### config.mk
export PLATFORM = asap7
export DESIGN_NAME = bkm_step_sequencer
export DESIGN_NICKNAME = d
export VERILOG_FILES = /design/src/rtl/bkm_step_sequencer_pkg.sv /design/src/rtl/bkm_seq_counter.sv /design/src/rtl/bkm_step_sequencer.sv
export SDC_FILE = /design/constraint.sdc
export NUM_CORES = 1
export LEC_CHECK = 0
export BUFFER_PORTS_ARGS = -buffer_cell BUFx2_ASAP7_75t_R
export CORE_ASPECT_RATIO = 0.9
export CORE_MARGIN = 2.5
export CORE_UTILIZATION = 43
export CORNER = TC
export CTS_BUF_LIST = BUFx8_ASAP7_75t_R
export DETAILED_ROUTE_END_ITERATION = 6
export PLACE_DENSITY = 0.8
export SKIP_CTS_REPAIR_TIMING = 1
export SLEW_MARGIN = 20
export SYNTH_ARGS = -nofsm -noshare
export SYNTH_HDL_FRONTEND = slang
export SYNTH_SLANG_ARGS = --single-unit
### constraint.sdc
# times in ps, capacitances in fF
create_clock -name clk -period 280 [get_ports clk]
set_input_delay 14 -clock clk [delete_from_list [all_inputs] [get_ports clk]]
set_output_delay 14 -clock clk [all_outputs]
set_load 2 [all_outputs]
### src/rtl/bkm_step_sequencer_pkg.sv
// Shared types for the BKM step sequencer: FSM states, mode encodings
// and the saturating helper used by the optional cycle counter.
package bkm_step_sequencer_pkg;

  typedef enum logic [1:0] {
    ST_IDLE = 2'd0,
    ST_RUN  = 2'd1,
    ST_DONE = 2'd2
  } seq_state_e;

  typedef enum logic {
    MODE_E = 1'b0,
    MODE_L = 1'b1
  } bkm_mode_e;

  localparam int CC_W = 16;

  function automatic logic [CC_W-1:0] sat_inc(
    input logic [CC_W-1:0] v
  );
    return (&v) ? v : v + 1'b1;
  endfunction

endpackage

### src/rtl/bkm_seq_counter.sv
// Iteration index n and step-latency counter lat_cnt with terminal flags.
// n stops at NITER-1 instead of wrapping so NITER == 2**LOG2N is legal.
module bkm_seq_counter #(
  parameter int LOG2N    = 6,
  parameter int NITER    = 64,
  parameter int STEP_LAT = 1
) (
  input  logic             clk,
  input  logic             arst_n,
  input  logic             srst,
  input  logic             enable,
  input  logic             start_i,
  input  logic             run_i,
  output logic [LOG2N-1:0] n_o,
  output logic             last_lat_o,
  output logic             last_iter_o
);

  localparam int LW = (STEP_LAT > 1) ? $clog2(STEP_LAT) : 1;
  localparam logic [LW-1:0]    LAT_LAST = LW'(STEP_LAT - 1);
  localparam logic [LOG2N-1:0] N_LAST   = LOG2N'(NITER - 1);

  logic [LW-1:0]    lat_q;
  logic [LOG2N-1:0] n_q;

  assign n_o         = n_q;
  assign last_lat_o  = (lat_q == LAT_LAST);
  assign last_iter_o = (n_q == N_LAST);

  always_ff @(posedge clk or negedge arst_n) begin
    if (!arst_n) begin
      lat_q <= '0;
      n_q   <= '0;
    end else if (srst) begin
      lat_q <= '0;
      n_q   <= '0;
    end else if (enable) begin
      if (start_i) begin
        lat_q <= '0;
        n_q   <= '0;
      end else if (run_i) begin
        if (last_lat_o) begin
          lat_q <= '0;
          if (!last_iter_o) begin
            n_q <= n_q + 1'b1;
          end
        end else begin
          lat_q <= lat_q + 1'b1;
        end
      end
    end
  end

endmodule

### src/rtl/bkm_step_sequencer.sv
// Iteration controller for bkm_step: runs NITER steps per operand set.
// Optional BKM_SEQ_CYCLE_CNT_EN adds a saturating per-operation cycle counter.
module bkm_step_sequencer
  import bkm_step_sequencer_pkg::*;
#(
  parameter int WC       = 16,
  parameter int WD       = 64,
  parameter int LOG2N    = 6,
  parameter int NITER    = 64,
  parameter int STEP_LAT = 1
) (
  input  logic             clk,
  input  logic             arst_n,
  input  logic             srst,
  input  logic             enable,
  input  logic             in_valid,
  output logic             in_ready,
  input  logic             in_mode,
  input  logic [1:0]       in_format,
  input  logic [WD-1:0]    in_X0,
  input  logic [WD-1:0]    in_Y0,
  input  logic [WC-1:0]    in_u0,
  input  logic [WC-1:0]    in_v0,
  output logic             step_mode,
  output logic [1:0]       step_format,
  output logic [LOG2N-1:0] step_n,
  output logic [WD-1:0]    step_X_n,
  output logic [WD-1:0]    step_Y_n,
  output logic [WC-1:0]    step_u_n,
  output logic [WC-1:0]    step_v_n,
  input  logic [WD-1:0]    step_X_np1,
  input  logic [WD-1:0]    step_Y_np1,
  input  logic [WC-1:0]    step_u_np1,
  input  logic [WC-1:0]    step_v_np1,
  output logic             out_valid,
  input  logic             out_ready,
  output logic [WD-1:0]    out_X,
  output logic [WD-1:0]    out_Y,
  output logic [WC-1:0]    out_u,
  output logic [WC-1:0]    out_v,
  output logic             busy,
  output logic [15:0]      cycle_cnt
);

  seq_state_e    state_q;
  logic [WD-1:0] x_q;
  logic [WD-1:0] y_q;
  logic [WC-1:0] u_q;
  logic [WC-1:0] v_q;
  logic          mode_q;
  logic [1:0]    fmt_q;
  logic          out_valid_q;

  logic accept;
  logic last_lat;
  logic last_iter;
  logic [LOG2N-1:0] n;

  assign in_ready = enable & (state_q == ST_IDLE);
  assign accept   = in_valid & in_ready;
  assign busy     = (state_q != ST_IDLE);

  bkm_seq_counter #(
    .LOG2N   (LOG2N),
    .NITER   (NITER),
    .STEP_LAT(STEP_LAT)
  ) u_cnt (
    .clk        (clk),
    .arst_n     (arst_n),
    .srst       (srst),
    .enable     (enable),
    .start_i    (accept),
    .run_i      (state_q == ST_RUN),
    .n_o        (n),
    .last_lat_o (last_lat),
    .last_iter_o(last_iter)
  );

  assign step_mode   = mode_q;
  assign step_format = fmt_q;
  assign step_n      = n;
  assign step_X_n    = x_q;
  assign step_Y_n    = y_q;
  assign step_u_n    = u_q;
  assign step_v_n    = v_q;

  // Operand regs double as result regs; out_* only qualified by out_valid.
  assign out_valid = out_valid_q;
  assign out_X     = x_q;
  assign out_Y     = y_q;
  assign out_u     = u_q;
  assign out_v     = v_q;

  always_ff @(posedge clk or negedge arst_n) begin
    if (!arst_n) begin
      state_q     <= ST_IDLE;
      x_q         <= '0;
      y_q         <= '0;
      u_q         <= '0;
      v_q         <= '0;
      mode_q      <= 1'b0;
      fmt_q       <= '0;
      out_valid_q <= 1'b0;
    end else if (srst) begin
      state_q     <= ST_IDLE;
      x_q         <= '0;
      y_q         <= '0;
      u_q         <= '0;
      v_q         <= '0;
      mode_q      <= 1'b0;
      fmt_q       <= '0;
      out_valid_q <= 1'b0;
    end else if (enable) begin
      unique case (state_q)
        ST_IDLE: begin
          if (in_valid) begin
            x_q     <= in_X0;
            y_q     <= in_Y0;
            u_q     <= in_u0;
            v_q     <= in_v0;
            mode_q  <= in_mode;
            fmt_q   <= in_format;
            state_q <= ST_RUN;
          end
        end
        ST_RUN: begin
          if (last_lat) begin
            x_q <= step_X_np1;
            y_q <= step_Y_np1;
            u_q <= step_u_np1;
            v_q <= step_v_np1;
            if (last_iter) begin
              state_q     <= ST_DONE;
              out_valid_q <= 1'b1;
            end
          end
        end
        ST_DONE: begin
          if (out_ready) begin
            state_q     <= ST_IDLE;
            out_valid_q <= 1'b0;
          end
        end
        default: begin
          state_q     <= ST_IDLE;
          out_valid_q <= 1'b0;
        end
      endcase
    end
  end

`ifdef BKM_SEQ_CYCLE_CNT_EN
  logic [15:0] cc_q;

  // The handshake edge itself is not counted: the count covers the
  // run plus the cycles spent waiting on the consumer.
  always_ff @(posedge clk or negedge arst_n) begin
    if (!arst_n) begin
      cc_q <= '0;
    end else if (srst) begin
      cc_q <= '0;
    end else if (enable) begin
      if (accept) begin
        cc_q <= '0;
      end else if ((state_q == ST_RUN) ||
                   ((state_q == ST_DONE) && !out_ready)) begin
        cc_q <= sat_inc(cc_q);
      end
    end
  end

  assign cycle_cnt = cc_q;
`else
  assign cycle_cnt = '0;
`endif

endmodule
==> Word-level counts from Yosys, hierarchy flattened <==
Index checks and enable logic that the tools add are counted.
W data, S select, Z words.
{ "totals": {"ff_bits": 173, "inputBits": 329, "out_inout_bits": 348, "word_cells": 89} }
{ "op_classes": {"addsub": 2, "n_eq_ne": 10, "n_mux": 52, "bitwise_logic": 2, "n_reduce_logical": 13} }
{ "ops": {"columns": ["op", "count"], "rows": [
  ["$mux W64", 8],
  ["$pmux W64 S2", 2],
  ["$mux W16", 8],
  ["$pmux W16 S2", 2],
  ["$mux W6", 6],
  ["$mux W2", 10],
  ["$ne A3 B3 Y1 const B", 6],
  ["$mux W1", 14],
  ["$reduce_and A5 Y1", 2],
  ["$reduce_and A4 Y1", 2],
  ["$reduce_bool A2 Y1", 4],
  ["$add A6 B1 Y6 const B", 1],
  ["$eq A6 B6 Y1 const B", 1],
  ["$pmux W2 S3", 1],
  ["$reduce_bool A3 Y1", 2],
  ["$pmux W1 S3", 1],
  ["$reduce_and A3 Y1", 1],
  ["$and A1 B1 Y1", 2],
  ["$eq A2 B1 Y1 const B", 1],
  ["$eq A2 B2 Y1 const B", 1],
  ["$logic_not A2 Y1", 1],
  ["$ne A2 B2 Y1 const B", 1],
  ["$reduce_and A2 Y1", 1],
  ["$add A1 B1 Y1 const B", 1]
]} }

==> Depth between registers and ports, before layout <==
Gate-level depths: netlist of run 1.
{ "depth": {"depth_word": 7, "mapped_depth": 8, "depth_no_buf": 4} }

==> By module <==
A second synthesis of run 1 with hierarchy kept.
{ "unflattened": {"hier_cells": 1360, "hier_area_um2": 185.691} }
{ "modules_own_cells": {"columns": ["module", "n_inst", "cells_per_inst", "area_each_um2", "seq_area_each_um2"], "rows": [
  ["bkm_step_sequencer", 1, 1315, 179.932, 62.927],
  ["bkm_seq_counter", 1, 45, 5.759, 2.274]
]} }

==> Worst setup path before layout of run 1 <==
Ideal clock, no wire load.
{ "synth_timing": {"path_type": "register to register", "from": "reg state_q[0]", "to": "reg x_q[26] (netlist: out_X[26])", "setup_ps": 26.7, "t_arrival_ps": 261.8, "required_ps": 253.3, "slack_ps": -8.5, "stages_incl_launch_ff": 8, "path_buffers": 3, "period_less_slack_ps": 288.5, "cell_sequence": "DFFASRHQNx1 INVx2 OA211x2 BUFx3 BUFx2 BUFx2 OR3x1 OAI21x1"} }
{ "synth_between": {"elab_chain_cells": 4, "elab_cells_between_ends": 9, "cone_classes": "eq/ne (3); mux (3); reduce/logical (3)"} }
{ "synth_rtl": {"columns": ["item", "line", "rtl"], "rows": [
  ["start, declared", "bkm_step_sequencer.sv:45", "seq_state_e state_q;"],
  ["start signal, assigned", "bkm_step_sequencer.sv:96", "state_q <= ST_IDLE;"],
  ["start signal, assigned", "bkm_step_sequencer.sv:105", "state_q <= ST_IDLE;"],
  ["start signal, assigned", "bkm_step_sequencer.sv:123", "state_q <= ST_RUN;"],
  ["$eq A2 B1 Y1 / $logic_not A2 Y1 (equally long branches)", "bkm_step_sequencer.sv:114", "unique case (state_q)"],
  ["$pmux W64 S2", "bkm_step_sequencer.sv:114", null],
  ["$mux W64", "bkm_step_sequencer.sv:113", "end else if (enable) begin"],
  ["$mux W64", "bkm_step_sequencer.sv:104", "end else if (srst) begin"],
  ["end signal, assigned", "bkm_step_sequencer.sv:117", "x_q <= in_X0;"],
  ["end signal, assigned", "bkm_step_sequencer.sv:128", "x_q <= step_X_np1;"],
  ["end, declared", "bkm_step_sequencer.sv:46", "logic [WD-1:0] x_q;"]
]} }
Parallel ways exist; a longest one is shown, timed or not. The select of a mux whose other input is x is not followed.
A chain may end at the register's enable or synchronous reset.

==> Worst setup path after layout of run 1 <==
{ "layout_timing": {"from": "reg state_q[1]", "to": "reg y_q[9] (netlist: out_Y[9])"} }
{ "layout_between": {"elab_chain_cells": 4, "elab_cells_between_ends": 9, "cone_classes": "eq/ne (3); mux (3); reduce/logical (3)"} }
{ "layout_rtl": {"columns": ["item", "line", "rtl"], "rows": [
  ["$eq A2 B1 Y1 / $logic_not A2 Y1 (equally long branches)", "bkm_step_sequencer.sv:114", null],
  ["$pmux W64 S2", "bkm_step_sequencer.sv:114", null],
  ["$mux W64", "bkm_step_sequencer.sv:113", null],
  ["$mux W64", "bkm_step_sequencer.sv:104", null],
  ["end signal, assigned", "bkm_step_sequencer.sv:118", "y_q <= in_Y0;"],
  ["end signal, assigned", "bkm_step_sequencer.sv:129", "y_q <= step_Y_np1;"],
  ["end, declared", "bkm_step_sequencer.sv:47", "logic [WD-1:0] y_q;"]
]} }
Parallel ways exist; a longest one is shown, timed or not. The select of a mux whose other input is x is not followed.

==> flow_summary.json, run 1 <==
{
  "maxCapViolations": 0,
  "p_leak_uw": 0.185,
  "dr_wl_m4_um": 1510,
  "cp-start-kind": "flop",
  "port_buffers": 660,
  "ys_ff_latch": 172,
  "gp_congestion": 0.618,
  "drive_above_1_share_pct": 52.7,
  "pwr-share-seq_pct": 30.6,
  "final_cell_area_um2": 237,
  "syn2layout_area_growth_pct": 52.6,
  "ys_seq_area_share_pct": 42.0,
  "hold-path-endpoint": "out_X[20]",
  "slew_violations": 0,
  "clkPwrFrac_pct": 22.5,
  "ir_worst_vdd_mv": 4.24,
  "regToRegStartpoint": "state_q[1]",
  "cts.clk_slew.worst_paths_ps": 21,
  "cts_tree": "built",
  "power_switching_share_pct": 40.9,
  "synthesis.area_um2": 155,
  "synth-xor-area-share_pct": 0,
  "synthCells": 1157,
  "ant_nets": 0,
  "syn-mean-instance-area_um2": 0.134,
  "vias": 16738,
  "max_freq_mhz": 3630,
  "htreeDepth": 4,
  "gr-total-overflow": 0,
  "rows": 65,
  "pwr-share-comb_pct": 46.9,
  "arrival_ps": 323,
  "cp-end-kind": "flop",
  "cts_buffer_depth": 2,
  "cp_max_fo": 38,
  "critical_path_required_ps": 327,
  "die_x_um": 25.0,
  "final_cell_mix": "1,051 x BUFx2, 177 x INVx1, 172 x DFFASRHQNx1, 172 x TIEHIx1, 165 x OR3x1",
  "fin_skew_ps": 5.65,
  "synth.distinct_cells": 27,
  "multi_input_area_um2": 62.2,
  "ff_latch_area_um2": 65.2,
  "status": "finished with violations",
  "grt_first_pass_wirelength_um": 8480,
  "die-area_um2": 576,
  "p_int_uw": 1400,
  "num_io_pins": 677,
  "core_um2": 350,
  "start_util_pct": 44.3,
  "m3WireLength_um": 3070,
  "slowest_stage": "DFFASRHQNx1",
  "worst_pin_slew_ps": 224,
  "power_switching_uw": 971,
  "clk_latency_ps": 68,
  "min_from": "step_X_np1[20]",
  "synth_compound_area_share_pct": 28.8,
  "grt_use_total_pct": 12.1,
  "routed_wl_um": 6930,
  "slowest_delay_ps": 66,
  "cts_buffers": 17,
  "drtPass1Iterations": 5,
  "finalSetupViolCount": 0,
  "place_ws_ps": 18.2,
  "holdPathStages": 3,
  "synth_fa_ha_area_share_pct": 0,
  "synth_comb_area_leader": "compound AO/OA/AOI/OAI gates",
  "timing.final.crit_period_ps": 275,
  "detail_route.vias_per_cell": 7.11,
  "root_buffer": "BUFx8",
  "reg2reg_slack_ps": 5,
  "setup_ws_ps": 4.66,
  "synth-simple-area-share_pct": 11.3,
  "fin_nets": 2541,
  "min_period_over_period_pct": 98.3,
  "crit_chain": "BUFx3, INVx1, OA21x2, BUFx6f, AOI22x1, OAI21x1",
  "reg2reg_depth": 6,
  "diodes": 0,
  "relSlewSlack_pct": 30.0,
  "critPathKind": "reg2reg",
  "min_path_type": "in2reg",
  "wl_m2_um": 1790,
  "place_area_um2": 203,
  "grt_start_max_net_pins": 86,
  "dp_hpwl_um": 5160,
  "drc_errors": 0,
  "yosys_warnings": 1,
  "r2r-end": "out_Y[9]",
  "hold_violations": 152,
  "die_h_um": 23.0,
  "drtIter0Drc": 494,
  "mostFrequentLayoutCell": "BUFx2",
  "fin_hold_ws_ps": -33.6,
  "powerDensity_nw_per_um2": 10000,
  "wire_per_inst_um": 2.94,
  "grt_pass1_vias": 13027,
  "cts.sinks": 172,
  "violations": "hold timing",
  "fillerInstances": 1357
}
[per-stage QoR]
stage          utilization (%)  std cells  power [µW]  TNS [ps]
2_1_floorplan                -       1343        1370         0
3_3_place_gp              58.0       1925        1710         0
3_5_place_dp              58.0       1925        1720         0
4_1_cts                   59.3       1957        2250         0
5_1_grt                   67.7       2355        2450     -2.39
6_report                  67.7       2355        2370         0
[area by class of cell]
cell class	instances	area share, %
repair buffers	1119	36.0
flip-flops and latches	172	27.6
multi-input cells	540	26.3
tie cells	188	3.48
inverters	174	3.22
well taps	130	1.60
clock buffers	20	1.48
clock inverters	12	0.382
[metal layers]
metal / up-vias / GRT usage (%) / share of wire (%)
M1: 5662 / - / -
M2: 8525 / 22.1 / 26
M3: 2131 / 21.5 / 44
M4: 410 / 11.0 / 22
M5: 6 / 5.69 / 8.0
M6: 4 / 0 / 0
M7: - / 0 / 0
[worst max-delay path: cells and delay by family, from the launching register on]
| kind | cells | cell delay, ps |
|---|---|---|
| compound gates | 3 | 82 |
| flops | 1 | 66 |
| buf+inv | 3 | 79 |
[sequential cells by signal, summed over array words and instances (netlist names)]
signal,flops
state_q,2
out_v,16
out_Y,64
u_cnt.n_o,6
out_valid,1
step_format,2
out_u,16
step_mode,1
out_X,64
[cell families after synthesis]
kind of cell / Yosys count
compound gates: 342
buf+inv: 443
flops: 172
other cells: 2
simple gates: 198
[worst max-delay path by stage]
stage | end | startpoint | cells past startpoint
after floorplan | out_X[26] | state_q[0] | 7
after global placement | out_X[10] | state_q[1] | 6
after detailed placement | out_X[10] | state_q[1] | 6
after CTS | out_X[10] | state_q[1] | 6
after global routing | out_Y[9] | state_q[1] | 6
final | out_Y[9] | state_q[1] | 6
[power groups by stage]
stage / Clock [µW] / Combinational [µW] / Sequential, µW
2_1_floorplan: 0 / 652 / 723
3_3_place_gp: 0 / 978 / 733
3_5_place_dp: 0 / 988 / 733
4_1_cts: 536 / 989 / 722
5_1_grt: 559 / 1160 / 729
6_report: 535 / 1110 / 726
[cell usage after synthesis (all sizes together)]
cell	instances	area (µm²)
OA211	5	0.583
OA21	6	0.612
OA22	3	0.437
OR3	165	14.4
OAI22	1	0.146
AND5	2	0.233
OR5	1	0.117
NAND2	4	0.350
AND3	4	0.350
TIEHI	1	0.0437
AOI211	2	0.350
TIELO	1	0.0437
DFFASRHQN	172	65.2
AOI22	160	23.3
INV	174	7.63
OAI21	162	18.9
BUF	269	20.0
OR2	7	0.612
AND4	4	0.408
AND2	2	0.175
AO21	3	0.262
NOR2	7	0.671
OR4	2	0.204
(Power assumes the default switching activity.)
==> run 2: changes to the inputs <==
- ABC_AREA: not set -> 1
- CORE_UTILIZATION: 43 -> 45
==> run 2 against run 1 <==
Net effect:
- the run ends with hold timing, setup timing unresolved
- cell count rose by 20%
- maximum frequency fell by 5.8%
- worst setup slack got worse by 17 ps
- area after synthesis rose by 18%
- via count rose by 19%
- synthesized cell count rose by 32%
- clock power fell by 2%
- die area rose by 9.7%
- combinational power rose to 3.2 times the previous value
- sequential power rose by 60%
- sequential share of layout area fell by 4.2 points
- critical path type unchanged
==> flow_summary.json, run 2 <==
{
  "crit_path_start": "state_q[1]",
  "yosysTopAreaCell": "DFFASRHQNx1",
  "num_io_pins": 677,
  "diodes": 0,
  "yosys_warnings": 1,
  "cts_buffers": 17,
  "detail_route.vias_per_cell": 7.01,
  "timing.final.crit_period_ps": 292,
  "htreeDepth": 4,
  "worst_pin_slew_ps": 138,
  "synth_common_cells": "324 x AND3x1, 322 x OAI21x1, 288 x BUFx2",
  "syn2layout_area_growth_pct": 53.0,
  "cts.clk_slew.worst_paths_ps": 18,
  "grt_first_pass_wirelength_um": 9560,
  "cts_buffer_depth": 2,
  "wire_per_inst_um": 2.82,
  "mostFrequentLayoutCell": "BUFx2",
  "multi_input_area_um2": 86.7,
  "ys_ff_latch": 172,
  "finalSetupViolCount": 142,
  "cp-start-kind": "flop",
  "fin_nets": 3015,
  "cts_tree": "built",
  "arrival_ps": 338,
  "setup_ws_ps": -12.2,
  "die-area_um2": 632,
  "grt_start_max_net_pins": 91,
  "hold_violations": 83,
  "drc_errors": 0,
  "core_um2": 394,
  "rows": 69,
  "async_flop_share_pct": 100,
  "clk_latency_ps": 66,
  "wl_m2_um": 2130,
  "slowest_stage": "DFFASRHQNx1",
  "max_freq_mhz": 3420,
  "final_cell_mix": "1,133 x BUFx2, 324 x AND3x1, 322 x OAI21x1",
  "grt_pass1_vias": 15430,
  "drive_above_1_share_pct": 48.2,
  "vias": 19881,
  "status": "finished with violations",
  "cp-end-kind": "flop",
  "min_period_over_period_pct": 104,
  "dp_hpwl_um": 5580,
  "root_buffer": "BUFx8",
  "syn-mean-instance-area_um2": 0.120,
  "min_path_type": "in2reg",
  "worst_path_most_repeated_cell": "BUFx6f",
  "ys.flop_type": "DFFASRHQNx1",
  "regToRegStartpoint": "state_q[1]",
  "cts.sinks": 172,
  "yosysMostFrequentCell": "AND3x1",
  "powerDensity_nw_per_um2": 18800,
  "gr-total-overflow": 0,
  "crit_chain": "NAND2x2, NOR2x1, AOI21x1, INVx5, BUFx6f, NOR2x2, BUFx6f, BUFx6f, OAI21x1, NAND2x1",
  "die_h_um": 24.1,
  "synth.distinct_cells": 23,
  "fillerInstances": 1480,
  "ff_latch_area_um2": 65.2,
  "fin_hold_ws_ps": -16.7,
  "violations": "hold timing, setup timing",
  "gp_congestion": 0.572,
  "slowest_delay_ps": 69,
  "critPathKind": "reg2reg",
  "m3WireLength_um": 3610,
  "grt_use_total_pct": 12.3,
  "relSlewSlack_pct": 57.0,
  "p_leak_uw": 0.226,
  "start_util_pct": 46.2,
  "synthCells": 1525,
  "synthesis.area_um2": 182,
  "ys_seq_area_share_pct": 35.8,
  "fin_skew_ps": 4.93,
  "dr_wl_m4_um": 1650,
  "die_x_um": 26.2,
  "slew_violations": 0,
  "finalPower_uw": 5250,
  "drtPass1Iterations": 4,
  "port_buffers": 660,
  "ir_worst_vdd_mv": 7.97,
  "routed_wl_um": 8010,
  "synthTopCellsByArea": "DFFASRHQNx1 36%, OAI21x1 21%, AND3x1 16%",
  "rsz0062_at_grt": "true",
  "ant_nets": 0,
  "cp_max_fo": 9,
  "maxCapViolations": 0,
  "min_from": "in_Y0[27]",
  "drtIter0Drc": 527,
  "yosysTopAreaCellShare_pct": 35.8,
  "critical_path_required_ps": 326
}
run 2: changes by cell type after synthesis, sizes merged, moves of 7 or more:
| cell | before | now |
|---|---|---|
| AOI21 | 0 | 8 |
| AOI22 | 160 | 0 |
| OR3 | 165 | 0 |
| BUF | 269 | 299 |
| OAI21 | 162 | 322 |
| AND3 | 4 | 324 |
| OR2 | 7 | 0 |
| NAND2 | 4 | 186 |
| NOR2 | 7 | 16 |
run 2: metal layers:
layer / track usage, % / vias up / part of all wire, %
M2: 23.5 / 10143 / 27
M4: 10.1 / 416 / 21
M5: 6.73 / 2 / 7.7
M3: 21.3 / 2417 / 45
M7: 0 / - / 0
M6: 0 / 0 / 0
M1: - / 6903 / -
run 2: worst max-delay path, delay by kind of cell (launching register included):
| kind | cells | cell delay (ps) |
|---|---|---|
| buffers and inverters | 4 | 83 |
| AO/OA/AOI/OAI | 2 | 45 |
| AND/OR/NAND/NOR | 4 | 63 |
| flip-flops | 1 | 69 |
run 2: through the flow:
stage	area [µm²]	cells	setup TNS (ps)	worst slack [ps]	utilization, %
after floorplan	191	1711	-2914	-19.2	-
after global placement	231	2290	-84.4	-5.79	58.5
after detailed placement	231	2290	-498	-13.6	58.5
after CTS	235	2321	-705	-14.5	59.5
after global routing	279	2836	-2182	-20.7	70.7
final	279	2836	-832	-12.2	70.7
run 2: final timing paths:
path                                  end  cells after the start  slack [ps]
worst max-delay path            out_Y[44]                     10         -12
worst min register to register  out_valid                      2          68
max in group asynchronous       out_X[12]                      4         212
worst max register to register  out_Y[44]                     10         -12
min in group asynchronous        out_X[1]                      4           8
worst min-delay path            out_Y[27]                      4         -17
run 2: logic make-up after synthesis:
logic type             after synthesis  synth area share [%]
AND/OR/NAND/NOR                    534                  25.9
buffers and inverters              479                  16.7
AO/OA/AOI/OAI                      335                  21.4
flip-flops                         172                  35.8
XOR/XNOR                             3                 0.264
other                                2                0.0480
run 2: cell type report:
type / instances / area share, %
Clock buffer: 19 / 1.19
Clock inverter: 12 / 0.319
Inverter: 180 / 2.89
Multi-Input combinational cell: 872 / 31.1
Sequential cell: 172 / 23.4
Tap cell: 138 / 1.44
Tie cell: 188 / 2.95
Timing Repair Buffer: 1255 / 36.7
run 2: power breakdown:
| part | leakage (µW) | switching [µW] | internal, µW | total (µW) |
|---|---|---|---|---|
| clock network | 0.00548 | 279 | 246 | 524 |
| registers | 0.0272 | 99.0 | 1060 | 1160 |
| logic | 0.193 | 2130 | 1430 | 3560 |
==> run 3: changes to the inputs <==
- SYNTH_HIERARCHICAL: not set -> 1
- SYNTH_MINIMUM_KEEP_SIZE: not set -> 0
==> run 3 against run 2 <==
Net effect:
- the run now ends clean
- first-iteration DRC count is 38% lower
- routed wire length shrank 10%
- clock skew is 0.65 ps higher
- register-to-register slack improved by 16 ps
- critical path depth decreased by 3
- critical endpoint is now out_Y[5]
- non-clock buffer count decreased by 175
- hold slack gained 18 ps
- sequential share of layout area increased by 1.6 points
- area after synthesis decreased by 0.10%
==> flow_summary.json, run 3 <==
{
  "min_path_type": "in2reg",
  "grt_first_pass_wirelength_um": 9150,
  "path_delay_family": "flip-flops",
  "slowest_stage": "DFFASRHQNx1",
  "critPathKind": "reg2reg",
  "power_switching_uw": 1290,
  "ys.flop_type": "DFFASRHQNx1",
  "mostFrequentLayoutCell": "BUFx2",
  "arrival_ps": 322,
  "cts_tree": "built",
  "path_buf_inv": 3,
  "power_switching_share_pct": 44.8,
  "drive_above_1_share_pct": 44.2,
  "die_h_um": 24.1,
  "drc_errors": 0,
  "diodes": 0,
  "cp_max_fo": 22,
  "die-area_um2": 631,
  "worst_pin_slew_ps": 228,
  "cp-end-kind": "flop",
  "regToRegStartpoint": "state_q[0]",
  "syn2layout_area_growth_pct": 43.3,
  "p_leak_uw": 0.202,
  "powerDensity_nw_per_um2": 11000,
  "ant_nets": 0,
  "critical_path_required_ps": 326,
  "synth.distinct_cells": 22,
  "yosys_warnings": 33,
  "cp-start-kind": "flop",
  "pwr-share-seq_pct": 26.7,
  "crit_path_start": "state_q[0]",
  "gr-total-overflow": 0,
  "yosysTopAreaCell": "DFFASRHQNx1",
  "setup_ws_ps": 4.18,
  "p_int_uw": 1590,
  "ys_ff_latch": 172,
  "yosysTopAreaCellShare_pct": 35.8,
  "num_io_pins": 677,
  "drtPass1Iterations": 4,
  "grt_pass1_vias": 14559,
  "grt_start_max_net_pins": 82,
  "start_util_pct": 46.3,
  "ir_worst_vdd_mv": 5.57,
  "die_x_um": 26.2,
  "detail_route.vias_per_cell": 6.78,
  "rsz0062_at_grt": "true",
  "async_flop_share_pct": 100,
  "cts_buffers": 17,
  "timing.final.crit_period_ps": 276,
  "finalSetupViolCount": 0,
  "synthTopCellsByArea": "DFFASRHQNx1 36%, OAI21x1 21%, NAND2x1 17%",
  "vias": 18141,
  "hold_violations": 0,
  "syn-mean-instance-area_um2": 0.119,
  "pwr-share-comb_pct": 55.4,
  "slowest_delay_ps": 73,
  "root_buffer": "BUFx8",
  "routed_wl_um": 7190,
  "crit_chain": "NAND2x1, INVx1, AOI21x1, NAND2x1, BUFx6f, BUFx6f, OAI21x1",
  "min_from": "enable",
  "synthCells": 1524,
  "maxCapViolations": 0,
  "dp_hpwl_um": 5510,
  "fin_nets": 2855,
  "synth_common_cells": "344 x NAND2x1, 331 x OAI21x1, 270 x BUFx2",
  "htreeDepth": 4,
  "grt_use_total_pct": 11.7,
  "max_freq_mhz": 3630,
  "rows": 69,
  "fin_skew_ps": 5.58,
  "slew_violations": 0,
  "cts.clk_slew.worst_paths_ps": 20,
  "status": "finished, final reports clean",
  "wire_per_inst_um": 2.69,
  "drtIter0Drc": 325,
  "yosysMostFrequentCell": "NAND2x1",
  "gp_congestion": 0.601,
  "min_period_over_period_pct": 98.5,
  "clk_latency_ps": 67,
  "synthesis.area_um2": 182,
  "port_buffers": 660,
  "ys_seq_area_share_pct": 35.8,
  "post-route-util_pct": 66.3,
  "clkPwrFrac_pct": 17.9,
  "relSlewSlack_pct": 28.7,
  "core_um2": 393,
  "cts_buffer_depth": 2,
  "final_cell_mix": "997 x BUFx2, 343 x NAND2x1, 331 x OAI21x1",
  "cts.sinks": 172,
  "place_ws_ps": 2.60
}
## run 3: cell types whose count changed after synthesis, moves of 10 or more
cell and change:
BUFx6f -10, AO21x1 +159, BUFx4f +11, AND3x1 -323
NAND2x1 +159, BUFx2 -18
## run 3: final cells by class
cell class,instances,area [µm²]
Clock inverter,12,1.09
Multi-Input combinational cell,875,87.3
Clock buffer,19,3.32
Timing Repair Buffer,1080,83.3
Tie cell,189,8.27
Fill cell,1677,132
Sequential cell,172,65.2
Tap cell,138,4.02
Inverter,191,8.49
## run 3: logic make-up (layout without fill, tap and decap cells)
group / after synthesis / after routing / share of synthesized area (%)
AOI/OAI and AO/OA: 505 / 505 / 29.8
buffers and inverters: 474 / 1302 / 16.2
DFF: 172 / 172 / 35.8
and+or+nand+nor: 370 / 370 / 18.1
other: 3 / 189 / 0.0721
## run 3: worst reg2reg max path: stages, from the launching register on
cell,delay (ps)
DFFASRHQNx1,73
NAND2x1,27
INVx1,15
AOI21x1,31
NAND2x1,21
BUFx6f,25
BUFx6f,35
OAI21x1,28
## run 3: metal layers
| metal | up-vias | wire length [µm] | GRT usage [%] | share of wire (%) |
|---|---|---|---|---|
| M3 | 2013 | 3200 | 21.3 | 44 |
| M7 | - | 0 | 0 | 0 |
| M1 | 6434 | - | - | - |
| M6 | 0 | 0 | 0 | 0 |
| M2 | 9312 | 1970 | 23.0 | 27 |
| M4 | 382 | 1460 | 8.68 | 20 |
| M5 | 0 | 562 | 5.31 | 7.8 |
## run 3: metrics by stage
step	instance area (µm²)	power [µW]	hold WS, ps	std cells	TNS (ps)
2_1_floorplan	190	1810	-7.16	1710	-269
3_3_place_gp	231	2260	25.4	2300	0
3_5_place_dp	231	2270	22.4	2300	0
4_1_cts	235	2780	-50.2	2331	0
5_1_grt	261	2970	-0.555	2676	-3.12
6_report	261	2880	1.57	2676	0
## run 3: path summary, 6_finish.rpt
kind | slack, ps | end | depth (start not counted)
hold / removal | 2 | state_q[1] | 5
max in group asynchronous | 161 | out_X[47] | 5
setup / recovery | 4 | out_Y[5] | 7
hold reg to reg | 65 | u_cnt/n_o[5] | 1
setup reg to reg | 4 | out_Y[5] | 7
min in group asynchronous | 6 | out_X[44] | 4
## run 3: power by group through the flow
stage	registers (µW)	logic [µW]	clock network, µW
2_1_floorplan	776	1040	0
6_report	768	1590	516
5_1_grt	773	1660	537
3_3_place_gp	779	1480	0
4_1_cts	767	1490	515
3_5_place_dp	781	1490	0
